<file path="src/rtl/tdm_sync_filter.sv">
// Round-robin glitch filter: one compare/count datapath shared across N_CH synchronized inputs,
// with per-channel filtered levels, mismatch counters and one-cycle change strobes.
module tdm_sync_filter #(
  parameter  int N_CH          = 4,
  parameter  int FILTER_VISITS = 25,
  parameter  int CNT_W         = 8,
  localparam int SLOT_W        = $clog2(N_CH)
) (
  input  logic              clk_50mhz_in,
  input  logic              reset_in,
  input  logic              enable_in,
  input  logic [N_CH-1:0]   sig_in,
  output logic [N_CH-1:0]   sig_out,
  output logic [N_CH-1:0]   edge_out,
  output logic [SLOT_W-1:0] slot_out
);

  logic [N_CH-1:0]   r_sync1;
  logic [N_CH-1:0]   r_sync2;
  logic [SLOT_W-1:0] r_slot;
  logic [N_CH-1:0]   r_sig;
  logic [N_CH-1:0]   r_edge;
  logic [CNT_W-1:0]  r_cnt [N_CH];

  logic              w_s;
  logic              w_lvl;
  logic [CNT_W-1:0]  w_cnt;
  logic              w_term;
  logic [SLOT_W-1:0] w_slot_nxt;

  // Shared datapath: everything below looks only at the channel in the active slot.
  assign w_s        = r_sync2[r_slot];
  assign w_lvl      = r_sig[r_slot];
  assign w_cnt      = r_cnt[r_slot];
  assign w_term     = (w_cnt >= CNT_W'(FILTER_VISITS));
  assign w_slot_nxt = (r_slot == SLOT_W'(N_CH - 1)) ? '0 : r_slot + SLOT_W'(1);

  assign sig_out  = r_sig;
  assign edge_out = r_edge;
  assign slot_out = r_slot;

  // Synchronizers run every clock so enable_in never stalls input sampling.
  always_ff @(posedge clk_50mhz_in or posedge reset_in) begin
    if (reset_in) begin
      r_sync1 <= '0;
      r_sync2 <= '0;
    end else begin
      // NOTE: non-blocking here so r_sync2 takes the old r_sync1, giving two real flop stages.
      r_sync1 <= sig_in;
      r_sync2 <= r_sync1;
    end
  end

  always_ff @(posedge clk_50mhz_in or posedge reset_in) begin
    if (reset_in) begin
      r_slot <= '0;
      r_sig  <= '0;
      r_edge <= '0;
      // NOTE: the counter array is small and must restart from zero, so it is reset like any flop.
      for (int i = 0; i < N_CH; i++) begin
        r_cnt[i] <= '0;
      end
    end else begin
      r_edge <= '0;
      if (enable_in) begin
        r_slot <= w_slot_nxt;
        if (w_s == w_lvl) begin
          r_cnt[r_slot] <= '0;
        end else if (w_term) begin
          // Terminal visit clears the counter, so it can never wrap.
          r_sig[r_slot]  <= w_s;
          r_cnt[r_slot]  <= '0;
          r_edge[r_slot] <= 1'b1;
        end else begin
          r_cnt[r_slot] <= w_cnt + CNT_W'(1);
        end
      end
    end
  end

endmodule

</file>
<file path="config.mk">
export PLATFORM = asap7
export DESIGN_NAME = tdm_sync_filter
export DESIGN_NICKNAME = d
export VERILOG_FILES = /design/src/rtl/tdm_sync_filter.sv
export SDC_FILE = /design/constraint.sdc
export NUM_CORES = 1
export LEC_CHECK = 0
export BUFFER_PORTS_ARGS = -buffer_cell BUFx2_ASAP7_75t_R
export CAP_MARGIN = 5
export CORE_MARGIN = 3
export CORE_UTILIZATION = 55
export CORNER = TC
export CTS_BUF_LIST = BUFx16f_ASAP7_75t_R
export DETAILED_ROUTE_END_ITERATION = 10
export PLACE_DENSITY = 0.72
export SLEW_MARGIN = 0
export SYNTH_ARGS = -nofsm -noshare
export SYNTH_HDL_FRONTEND = slang
export SYNTH_SLANG_ARGS = --single-unit
</file>
<file path="constraint.sdc">
# times in ps, capacitances in fF
create_clock -name clk_50mhz_in -period 587 [get_ports clk_50mhz_in]
set_input_delay 176.1 -clock clk_50mhz_in [delete_from_list [all_inputs] [get_ports clk_50mhz_in]]
set_output_delay 176.1 -clock clk_50mhz_in [all_outputs]
set_load 1 [all_outputs]
</file>
==> results.json, run 1 <==
{
  "r2r_start": "slot_out[1]$_DFFE_PP0P_",
  "drv_slew": 0,
  "finalClockSkew_ps": 3.75,
  "path_class": "flop to flop",
  "antenna_cells": 0,
  "dr_total_vias": 2258,
  "die_area_um2": 198,
  "finalSetupViolCount": 0,
  "hold_path.class": "flop to flop",
  "holdWs_ps": 46.8,
  "routed_via_density": 6.38,
  "setup_slack_ps": 130,
  "max_freq_mhz": 2190,
  "critPathRequiredTime_ps": 610,
  "peakVddDrop_uv": 3420,
  "start_kind": "flop",
  "netlist_instances": 239,
  "dr.first_iter.drc_count": 72,
  "io_buffers": 16,
  "first_pass_iters": 4,
  "wl_per_cell_um": 1.74,
  "hold_viol": 0,
  "fin_crit_sh_pct": 77.8,
  "cp.arrival_ps": 480,
  "route.detailed.drc": 0,
  "worstSetupStartpoint": "slot_out[1]$_DFFE_PP0P_",
  "layout_common_cells": "50 x DFFASRHQNx1, 50 x TIEHIx1, 35 x INVx1",
  "ys_seq_area_share_pct": 53.1,
  "h-tree-depth": 2,
  "rsz0062_at_grt": "no",
  "nNetsFinal": 304,
  "cts_buffers": 5,
  "crit_path_end_kind": "flop",
  "ys_warn_count": 1,
  "track_usage_pct": 3.87,
  "clk_pin_slew_ps": 13,
  "area_growth_pct": 15.4,
  "grt_pass1_vias": 2001,
  "row_count": 28,
  "path_max_fanout": 21,
  "cts_root_buffer": "BUFx16f",
  "fillers": 339,
  "dieWidth_um": 14.1,
  "clock_path_buffers": 2,
  "power_mw": 0.478,
  "netlist-cell-type-count": 27,
  "cts_setup_buffers": 0,
  "worstMarginPinSlew_ps": 205,
  "synth-seq-cells": 50,
  "final_antenna_net_count": 0,
  "initial_core_util_pct": 59.1,
  "power.density_mw_per_mm2": 11600,
  "drive_above_1_share_pct": 25.8,
  "post_cts_resized": 0,
  "wirelength_um": 615,
  "clk_latency_ps": 42,
  "cts_tree": "built",
  "grt_pass1_wl_um": 994,
  "overflow": 0,
  "outcome": "finished clean",
  "syn_avg_cell_area_um2": 0.149,
  "die_height_um": 14.1,
  "grt_start_max_net_pins": 51,
  "ctsHoldBuffers": 0,
  "hp-start": "r_sync1[3]$_DFF_PP0_",
  "io_pins": 17,
  "leakagePower_nw": 26.7,
  "hpwl_um": 444,
  "slew_headroom_pct": 36.1,
  "cap_violations": 0,
  "gp_congestion": 0.557,
  "syn_area_um2": 35.7,
  "finalCriticalPeriod_ps": 457,
  "clock-sinks": 50,
  "preCtsSetupSlack_ps": 139,
  "tns_ps": 0,
  "core_um2": 60.4
}
cells by family (layout without fill, tap and decap cells):
family / count (synthesis) / count (layout) / synth area share, %
and+or+nand+nor: 75 / 75 / 18.9
xor gates and xnor gates: 5 / 5 / 2.25
AOI/OAI and AO/OA: 54 / 54 / 16.8
other: 1 / 50 / 0.122
DFF: 50 / 50 / 53.1
buffers and inverters: 54 / 64 / 8.86
sequential cells by signal, indices dropped and copies added, names as in the netlist:
| register | cells |
|---|---|
| r_sync1 | 4 |
| slot_out | 2 |
| r_sync2 | 4 |
| r_cnt | 32 |
| sig_out | 4 |
| edge_out | 4 |
final timing paths:
kind                                         endpoint  slack (ps)  cells after the start
worst max-delay path            r_cnt[11]$_DFFE_PP0P_         130                      7
worst min-delay path             r_sync2[3]$_DFF_PP0_          47                      1
worst max register to register  r_cnt[11]$_DFFE_PP0P_         130                      7
worst min register to register   r_sync2[3]$_DFF_PP0_          47                      1
max in group asynchronous       r_cnt[31]$_DFFE_PP0P_         362                      2
min in group asynchronous        r_sync2[0]$_DFF_PP0_         182                      2
power by group:
| part | switching [mW] | total, mW | internal (mW) |
|---|---|---|---|
| sequential | 0.0233 | 0.137 | 0.113 |
| combinational | 0.138 | 0.241 | 0.104 |
| clock | 0.0391 | 0.100 | 0.0612 |
| total | 0.200 | 0.478 | 0.278 |
cell usage after synthesis, drive strengths merged:
library cell	count	area share, %
NAND2	11	2.7
DFFASRHQN	50	53
XOR2	2	0.90
OR2	3	0.73
AND4	10	2.9
OAI21	1	0.33
TIEHI	1	0.12
OA211	7	2.3
OA31	2	1.2
AO21	24	6.4
AOI21	5	1.6
AO22	2	0.82
AND2	11	2.7
XNOR2	3	1.3
AO32	8	2.6
NOR2	25	6.1
OR3	3	0.73
AND3	12	3.0
AOI22	1	0.41
OA21	4	1.1
BUF	16	4.1
INV	38	4.7
metrics by stage:
stage | utilization (%) | instance area (um^2) | instances
2_1_floorplan | - | 37.8 | 288
4_1_cts | 68.2 | 41.2 | 354
3_5_place_dp | 65.2 | 39.4 | 346
5_1_grt | 68.2 | 41.2 | 354
6_report | 68.2 | 41.2 | 354
3_3_place_gp | 65.2 | 39.4 | 346
worst max-delay path, stage by stage, from the launching register on:
cell         delay, ps
DFFASRHQNx1         94
INVx2               41
OA211x2             52
AO21x1              47
OR3x1               46
AOI22x1             66
AND4x1              60
AO21x2              27
routing by layer:
metal | GRT usage, % | share of wire (%) | wire (um) | vias to the layer above
M7 | 0 | 0 | 0 | -
M6 | 0 | 0 | 0 | 0
M5 | 0.916 | 2.0 | 12 | 0
M4 | 2.02 | 10 | 62 | 17
M3 | 7.53 | 51 | 314 | 112
M2 | 8.42 | 37 | 226 | 1285
M1 | - | - | - | 844
cell type report:
type                       instances  area, um^2  share of cell area (%)
tie                               50        2.19                    5.31
timing repair buffer              18        1.34                    3.25
clock buffer                       5        1.60                    3.89
sequential                        50        19.0                    46.0
tap                               56        1.63                    3.96
clock inverter                     3       0.248                   0.601
inverter                          38        1.71                    4.14
multi-input combinational        134        13.5                    32.9
(Power assumes the default switching activity.)
==> run 2, diff against run 1 <==
--- a/config.mk
+++ b/config.mk
@@ -5,6 +5,7 @@
 export SDC_FILE = /design/constraint.sdc
 export NUM_CORES = 1
 export LEC_CHECK = 0
+export ABC_AREA = 1
 export BUFFER_PORTS_ARGS = -buffer_cell BUFx2_ASAP7_75t_R
 export CAP_MARGIN = 5
 export CORE_MARGIN = 3
==> constraint.sdc (replaced) <==
# times in ps, capacitances in fF
create_clock -name clk_50mhz_in -period 420 [get_ports clk_50mhz_in]
set_input_delay 126 -clock clk_50mhz_in [delete_from_list [all_inputs] [get_ports clk_50mhz_in]]
set_output_delay 126 -clock clk_50mhz_in [all_outputs]
set_load 1 [all_outputs]
==> run 2 against run 1 <==
Net effect: area after synthesis increased by 7.1%; cell area increased by 8.4%; hold slack got worse by 0.15 ps; first-iteration DRC count decreased by 64%; routed wire length increased by 3.1%; combinational power increased by 63%; register-to-register slack got worse by 58 ps; critical path depth increased by 3; clock power increased by 42%; clock skew increased by 0.056 ps; die area increased by 4.0%; sequential share of layout area decreased by 3.6 points; highest routed layer unchanged.
==> results.json, run 2 <==
{
  "start_kind": "flop",
  "dr.first_iter.drc_count": 26,
  "multi_input_area_um2": 16.9,
  "finalCriticalPeriod_ps": 348,
  "slew_headroom_pct": 35.3,
  "leakagePower_nw": 27.4,
  "p_sw_mw": 0.340,
  "clock-sinks": 50,
  "netlist-cell-type-count": 24,
  "cp.arrival_ps": 371,
  "final_antenna_net_count": 0,
  "grt_pass1_vias": 2104,
  "post_cts_resized": 0,
  "io_buffers": 16,
  "final_common_cell": "NOR2x1",
  "ctsHoldBuffers": 0,
  "yosys_most_used_dff": "DFFASRHQNx1",
  "area_growth_pct": 16.9,
  "top_register": "r_cnt",
  "first_pass_iters": 2,
  "pwr-share-comb_pct": 53.7,
  "largest_register_ffs": 32,
  "peakVddDrop_uv": 4850,
  "path_max_fanout": 17,
  "finalClockSkew_ps": 3.81,
  "crit_path_end_kind": "flop",
  "power.density_mw_per_mm2": 16400,
  "power_frac_clock_pct": 19.3,
  "path_class": "flop to flop",
  "holdWs_ps": 46.6,
  "io_pins": 17,
  "netlist_instances": 248,
  "die_height_um": 14.3,
  "cts_root_buffer": "BUFx16f",
  "internal-power_mw": 0.395,
  "die_area_um2": 206,
  "critPathRequiredTime_ps": 444,
  "overflow": 0,
  "clk_latency_ps": 42,
  "wirelength_um": 634,
  "routed_via_density": 5.90,
  "track_usage_pct": 3.92,
  "yosys.area.top_type": "DFFASRHQNx1",
  "syn_avg_cell_area_um2": 0.154,
  "wl_per_cell_um": 1.68,
  "fillers": 368,
  "drv_slew": 0,
  "power_frac_seq_pct": 27.0,
  "initial_core_util_pct": 59.1,
  "rsz0062_at_grt": "no",
  "hold_path.class": "flop to flop",
  "dr_total_vias": 2230,
  "yosysMostFrequentCell": "NOR2x1",
  "seqCellArea_um2": 19.0,
  "grt_pass1_wl_um": 1070,
  "syn_area_um2": 38.2,
  "hold_viol": 0,
  "synth_top_area_share_pct": 49.6,
  "ys_warn_count": 1,
  "layout_common_cells": "54 x NOR2x1, 50 x DFFASRHQNx1, 50 x TIEHIx1",
  "cts_tree": "built",
  "gp_congestion": 0.552,
  "outcome": "finished clean",
  "core_um2": 64.7,
  "row_count": 29,
  "yosys-top-cells-area": "DFFASRHQNx1 50%, NOR2x1 12%, OAI21x1 7.3%",
  "drive_above_1_share_pct": 19.4,
  "finalSetupViolCount": 0,
  "async_reset_ff_share_pct": 100,
  "route.detailed.drc": 0,
  "worstMarginPinSlew_ps": 207,
  "preCtsSetupSlack_ps": 70.5,
  "cap_violations": 0,
  "grt_start_max_net_pins": 51,
  "synthTopCellsByCount": "54 x NOR2x1, 50 x DFFASRHQNx1, 28 x INVx1, 24 x OAI21x1, 19 x AOI21x1",
  "hpwl_um": 492,
  "nNetsFinal": 326,
  "max_freq_mhz": 2880,
  "h-tree-depth": 2,
  "setup_slack_ps": 72.3,
  "dieWidth_um": 14.3,
  "ys_seq_area_share_pct": 49.6,
  "clk_pin_slew_ps": 12,
  "tns_ps": 0,
  "synth-seq-cells": 50,
  "p_sw_share_pct": 46.2,
  "clock_path_buffers": 2,
  "cts_setup_buffers": 0,
  "antenna_cells": 0,
  "cts_buffers": 5,
  "fin_crit_sh_pct": 82.8
}
-- run 2: cell count changes in the layout (fill, tap and decap cells not counted), moves of 4 or more --
cell     previous run  this run
AOI21x1             5        19
NAND2x1            11        15
NAND2x2             0         4
OAI21x1             1        24
INVx1              35        27
AO32x1              8         0
OA211x2             7         0
AND2x2             11        15
AND3x1             10         1
NOR3x1              0         5
AND4x1             10         0
NOR2x1             25        54
AO21x2             12         0
-- run 2: cell type report --
| type | instances | share of cell area (%) |
|---|---|---|
| Inverter | 31 | 3.46 |
| Tap cell | 58 | 3.78 |
| Clock buffer | 5 | 3.59 |
| Sequential cell | 50 | 42.4 |
| Timing Repair Buffer | 20 | 3.52 |
| Tie cell | 50 | 4.89 |
| Multi-Input combinational cell | 161 | 37.7 |
| Clock inverter | 3 | 0.587 |
-- run 2: worst paths after layout --
path,startpoint,endpoint,slack (ps),cells past startpoint
setup / recovery,slot_out[0]$_DFFE_PP0P_,sig_out[3]$_DFFE_PP0P_,72,10
hold / removal,r_sync1[0]$_DFF_PP0_,r_sync2[0]$_DFF_PP0_,47,1
setup reg to reg,slot_out[0]$_DFFE_PP0P_,sig_out[3]$_DFFE_PP0P_,72,10
hold reg to reg,r_sync1[0]$_DFF_PP0_,r_sync2[0]$_DFF_PP0_,47,1
max in group asynchronous,reset_in,r_cnt[28]$_DFFE_PP0P_,244,2
min in group asynchronous,reset_in,r_cnt[14]$_DFFE_PP0P_,134,2
-- run 2: stage by stage --
| step | power (mW) | instance area (um^2) | utilization [%] | cells |
|---|---|---|---|---|
| 2_1_floorplan | 0.558 | 40.4 | - | 297 |
| 3_3_place_gp | 0.596 | 42.8 | 66.2 | 370 |
| 3_5_place_dp | 0.598 | 42.8 | 66.2 | 370 |
| 4_1_cts | 0.740 | 44.7 | 69.1 | 378 |
| 5_1_grt | 0.765 | 44.7 | 69.1 | 378 |
| 6_report | 0.735 | 44.7 | 69.1 | 378 |
-- run 2: worst max-delay path, stage by stage (launching register included) --
cell,delay [ps]
DFFASRHQNx1,72
BUFx6f,39
INVx11,20
NOR2x1,16
OAI21x1,14
NAND2x1,26
NOR2x2,15
AOI21x1,22
OAI21x1,55
NOR3x1,29
NOR2x1,13
-- run 2: power groups by stage --
stage,clock (mW),combinational (mW),sequential [mW]
6_report,0.142,0.394,0.199
4_1_cts,0.143,0.397,0.199
3_3_place_gp,0,0.394,0.202
2_1_floorplan,0,0.362,0.196
3_5_place_dp,0,0.396,0.201
5_1_grt,0.148,0.415,0.202
-- run 2: routing by layer --
metal	up-vias	wire length, um	global-route usage (%)	part of all wire, %
M4	12	46	1.26	7.3
M5	0	15	1.03	2.4
M6	0	0	0	0
M2	1265	272	9.65	43
M7	-	0	0	0
M1	862	-	-	-
M3	91	300	7.14	47
-- run 2: cell families after synthesis --
group,count (synthesis),share of synthesized area [%]
flip-flops,50,49.6
other,1,0.114
XOR/XNOR,6,2.52
buffers and inverters,36,6.18
AO/OA/AOI/OAI,56,16.2
AND/OR/NAND/NOR,99,25.4
==> run 3, diff against run 2 <==
--- a/config.mk
+++ b/config.mk
@@ -13,7 +13,7 @@
 export CORNER = TC
 export CTS_BUF_LIST = BUFx16f_ASAP7_75t_R
 export DETAILED_ROUTE_END_ITERATION = 10
-export PLACE_DENSITY = 0.72
+export PLACE_DENSITY = 0.75
 export SLEW_MARGIN = 0
 export SYNTH_ARGS = -nofsm -noshare
 export SYNTH_HDL_FRONTEND = slang
==> constraint.sdc (replaced) <==
# times in ps, capacitances in fF
create_clock -name clk_50mhz_in -period 300 [get_ports clk_50mhz_in]
set_input_delay 90 -clock clk_50mhz_in [delete_from_list [all_inputs] [get_ports clk_50mhz_in]]
set_output_delay 90 -clock clk_50mhz_in [all_outputs]
set_load 1 [all_outputs]
==> run 3 against run 2 <==
Net effect: via count rose by 2.1%; the run now ends with setup timing unresolved; highest routed layer unchanged; die area stayed put; register-to-register slack worse by 77 ps; largest cell class unchanged; global-route usage up 0.15 points; largest power group unchanged.
==> results.json, run 3 (same netlist as run 2, synthesis figures left out) <==
{
  "clk_pin_slew_ps": 12,
  "io_pins": 17,
  "power_mw": 1.17,
  "clk_latency_ps": 41,
  "dr_total_vias": 2277,
  "dr.first_iter.drc_count": 90,
  "violations": "setup timing",
  "holdWs_ps": 46.2,
  "hpwl_um": 533,
  "utilization_pct": 74.2,
  "largest_register_ffs": 32,
  "power_frac_seq_pct": 24.0,
  "wl_per_cell_um": 1.67,
  "worstMarginPinSlew_ps": 98.5,
  "area_growth_pct": 25.6,
  "ctsHoldBuffers": 0,
  "fin_area_um2": 48.0,
  "first_pass_iters": 3,
  "rsz0062_at_grt": "yes",
  "leakagePower_nw": 32.1,
  "io_buffers": 16,
  "final_antenna_net_count": 0,
  "path_class": "flop to flop",
  "critPathRequiredTime_ps": 335,
  "clock_path_buffers": 2,
  "finalClockSkew_ps": 3.07,
  "tns_ps": -20.5,
  "power.density_mw_per_mm2": 24400,
  "slew_headroom_pct": 69.2,
  "fin_crit_sh_pct": 102,
  "start_kind": "flop",
  "slowest_stage": "DFFASRHQNx1",
  "clock-sinks": 50,
  "finalCriticalPeriod_ps": 305,
  "outcome": "finished, violations left",
  "r2r_cells": 10,
  "drv_slew": 0,
  "finalSetupViolCount": 12,
  "crit_path_cell_trace": "BUFx6f > BUFx12f > NOR2x1 > OAI21x1 > NAND2x1 > XNOR2x2 > NOR2x1 > OAI21x1 > NOR3x1 > NOR2x1",
  "layout_common_cells": "50 x DFFASRHQNx1, 50 x TIEHIx1, 48 x NOR2x1",
  "r2r-end": "sig_out[3]$_DFFE_PP0P_",
  "initial_core_util_pct": 59.1,
  "h-tree-depth": 2,
  "setup_slack_ps": -4.60,
  "layout.cells.non_filler": 403,
  "antenna_cells": 0,
  "peakVddDrop_uv": 7690,
  "core_um2": 64.7,
  "wirelength_um": 675,
  "die_area_um2": 206,
  "internal-power_mw": 0.641,
  "path_max_fanout": 8,
  "preCtsSetupSlack_ps": -10.7,
  "track_usage_pct": 4.07,
  "power_frac_clock_pct": 16.8,
  "cts_buffers": 5,
  "routed_via_density": 5.65,
  "crit_path_end_kind": "flop",
  "pwr-share-comb_pct": 59.2,
  "hp-start": "r_sync1[1]$_DFF_PP0_",
  "crit_top_cell": "NOR2x1",
  "grt_start_max_net_pins": 29,
  "max_freq_mhz": 3280,
  "holdPathStages": 1,
  "top_register": "r_cnt",
  "overflow": 0,
  "gp_congestion": 0.531,
  "cp.arrival_ps": 340,
  "die_height_um": 14.3,
  "r2r_slack_ps": -5,
  "cap_violations": 0,
  "dpl_cell_area_um2": 45.1,
  "hold_viol": 0,
  "cts_root_buffer": "BUFx16f",
  "p_sw_share_pct": 45.2,
  "critPathMaxStageDelay_ps": 64,
  "nNetsFinal": 351,
  "hold_path.class": "flop to flop",
  "post-place-cells": 393,
  "grt_pass1_wl_um": 1100,
  "grt_pass1_vias": 2169,
  "worstHoldEndpoint": "r_sync2[1]$_DFF_PP0_",
  "row_count": 29,
  "route.detailed.drc": 0,
  "r2r_start": "slot_out[0]$_DFFE_PP0P_",
  "drive_above_1_share_pct": 28.4,
  "p_sw_mw": 0.529,
  "fillers": 332,
  "cts_tree": "built",
  "dieWidth_um": 14.3
}
run 3: cell count changes in the layout (fill, tap and decap cells not counted), sizes merged:
cell | before | now
INV | 34 | 35
BUF | 25 | 49
run 3: worst max-delay path, delay by kind of cell, from the launching register on:
kind	cells	cell delay [ps]
AOI/OAI and AO/OA	2	50
xor gates and xnor gates	1	45
buffers and inverters	2	54
DFF	1	64
and+or+nand+nor	5	83
run 3: worst max path at each step:
| stage | startpoint | end | slack (ps) | depth (start not counted) |
|---|---|---|---|---|
| 2_1_floorplan | slot_out[0]$_DFFE_PP0P_ | sig_out[0]$_DFFE_PP0P_ | -14 | 11 |
| 6_report | slot_out[0]$_DFFE_PP0P_ | sig_out[3]$_DFFE_PP0P_ | -5 | 10 |
| 4_1_cts | slot_out[0]$_DFFE_PP0P_ | sig_out[2]$_DFFE_PP0P_ | -4 | 11 |
| 5_1_grt | slot_out[0]$_DFFE_PP0P_ | r_cnt[9]$_DFFE_PP0P_ | -16 | 11 |
| 3_3_place_gp | slot_out[0]$_DFFE_PP0P_ | r_cnt[1]$_DFFE_PP0P_ | -8 | 9 |
| 3_5_place_dp | slot_out[0]$_DFFE_PP0P_ | r_cnt[3]$_DFFE_PP0P_ | -11 | 9 |
run 3: routing by layer:
metal  vias to the layer above  routed length, um  track usage, %
M2                        1249                270            9.53
M4                          16                 45           0.961
M1                         912                  -               -
M6                           0                  0               0
M3                         100                346            8.27
M7                           -                  0               0
M5                           0                 13           0.842
run 3: layout make-up:
cell class	count	area, um^2	area share, %
well taps	58	1.69	3.52
clock inverters	3	0.248	0.516
tie cells	50	2.19	4.56
repair inverters	1	0.146	0.304
inverters	31	1.55	3.22
repair buffers	44	4.11	8.57
flip-flops and latches	50	19.0	39.5
clock buffers	5	1.60	3.34
multi-input cells	161	17.5	36.5
run 3: power by group through the flow:
stage | Combinational [mW] | Sequential [mW] | Clock [mW]
3_3_place_gp | 0.635 | 0.279 | 0
6_report | 0.693 | 0.281 | 0.196
2_1_floorplan | 0.507 | 0.273 | 0
3_5_place_dp | 0.641 | 0.279 | 0
4_1_cts | 0.657 | 0.277 | 0.197
5_1_grt | 0.727 | 0.284 | 0.205
run 3: repair_timing:
item                       in CTS  in global routing
pin swaps                       6                 19
gates resized for setup         6                 13
gates cloned                    0                  1
setup endpoints to repair      25                 28
setup buffers                   1                  0
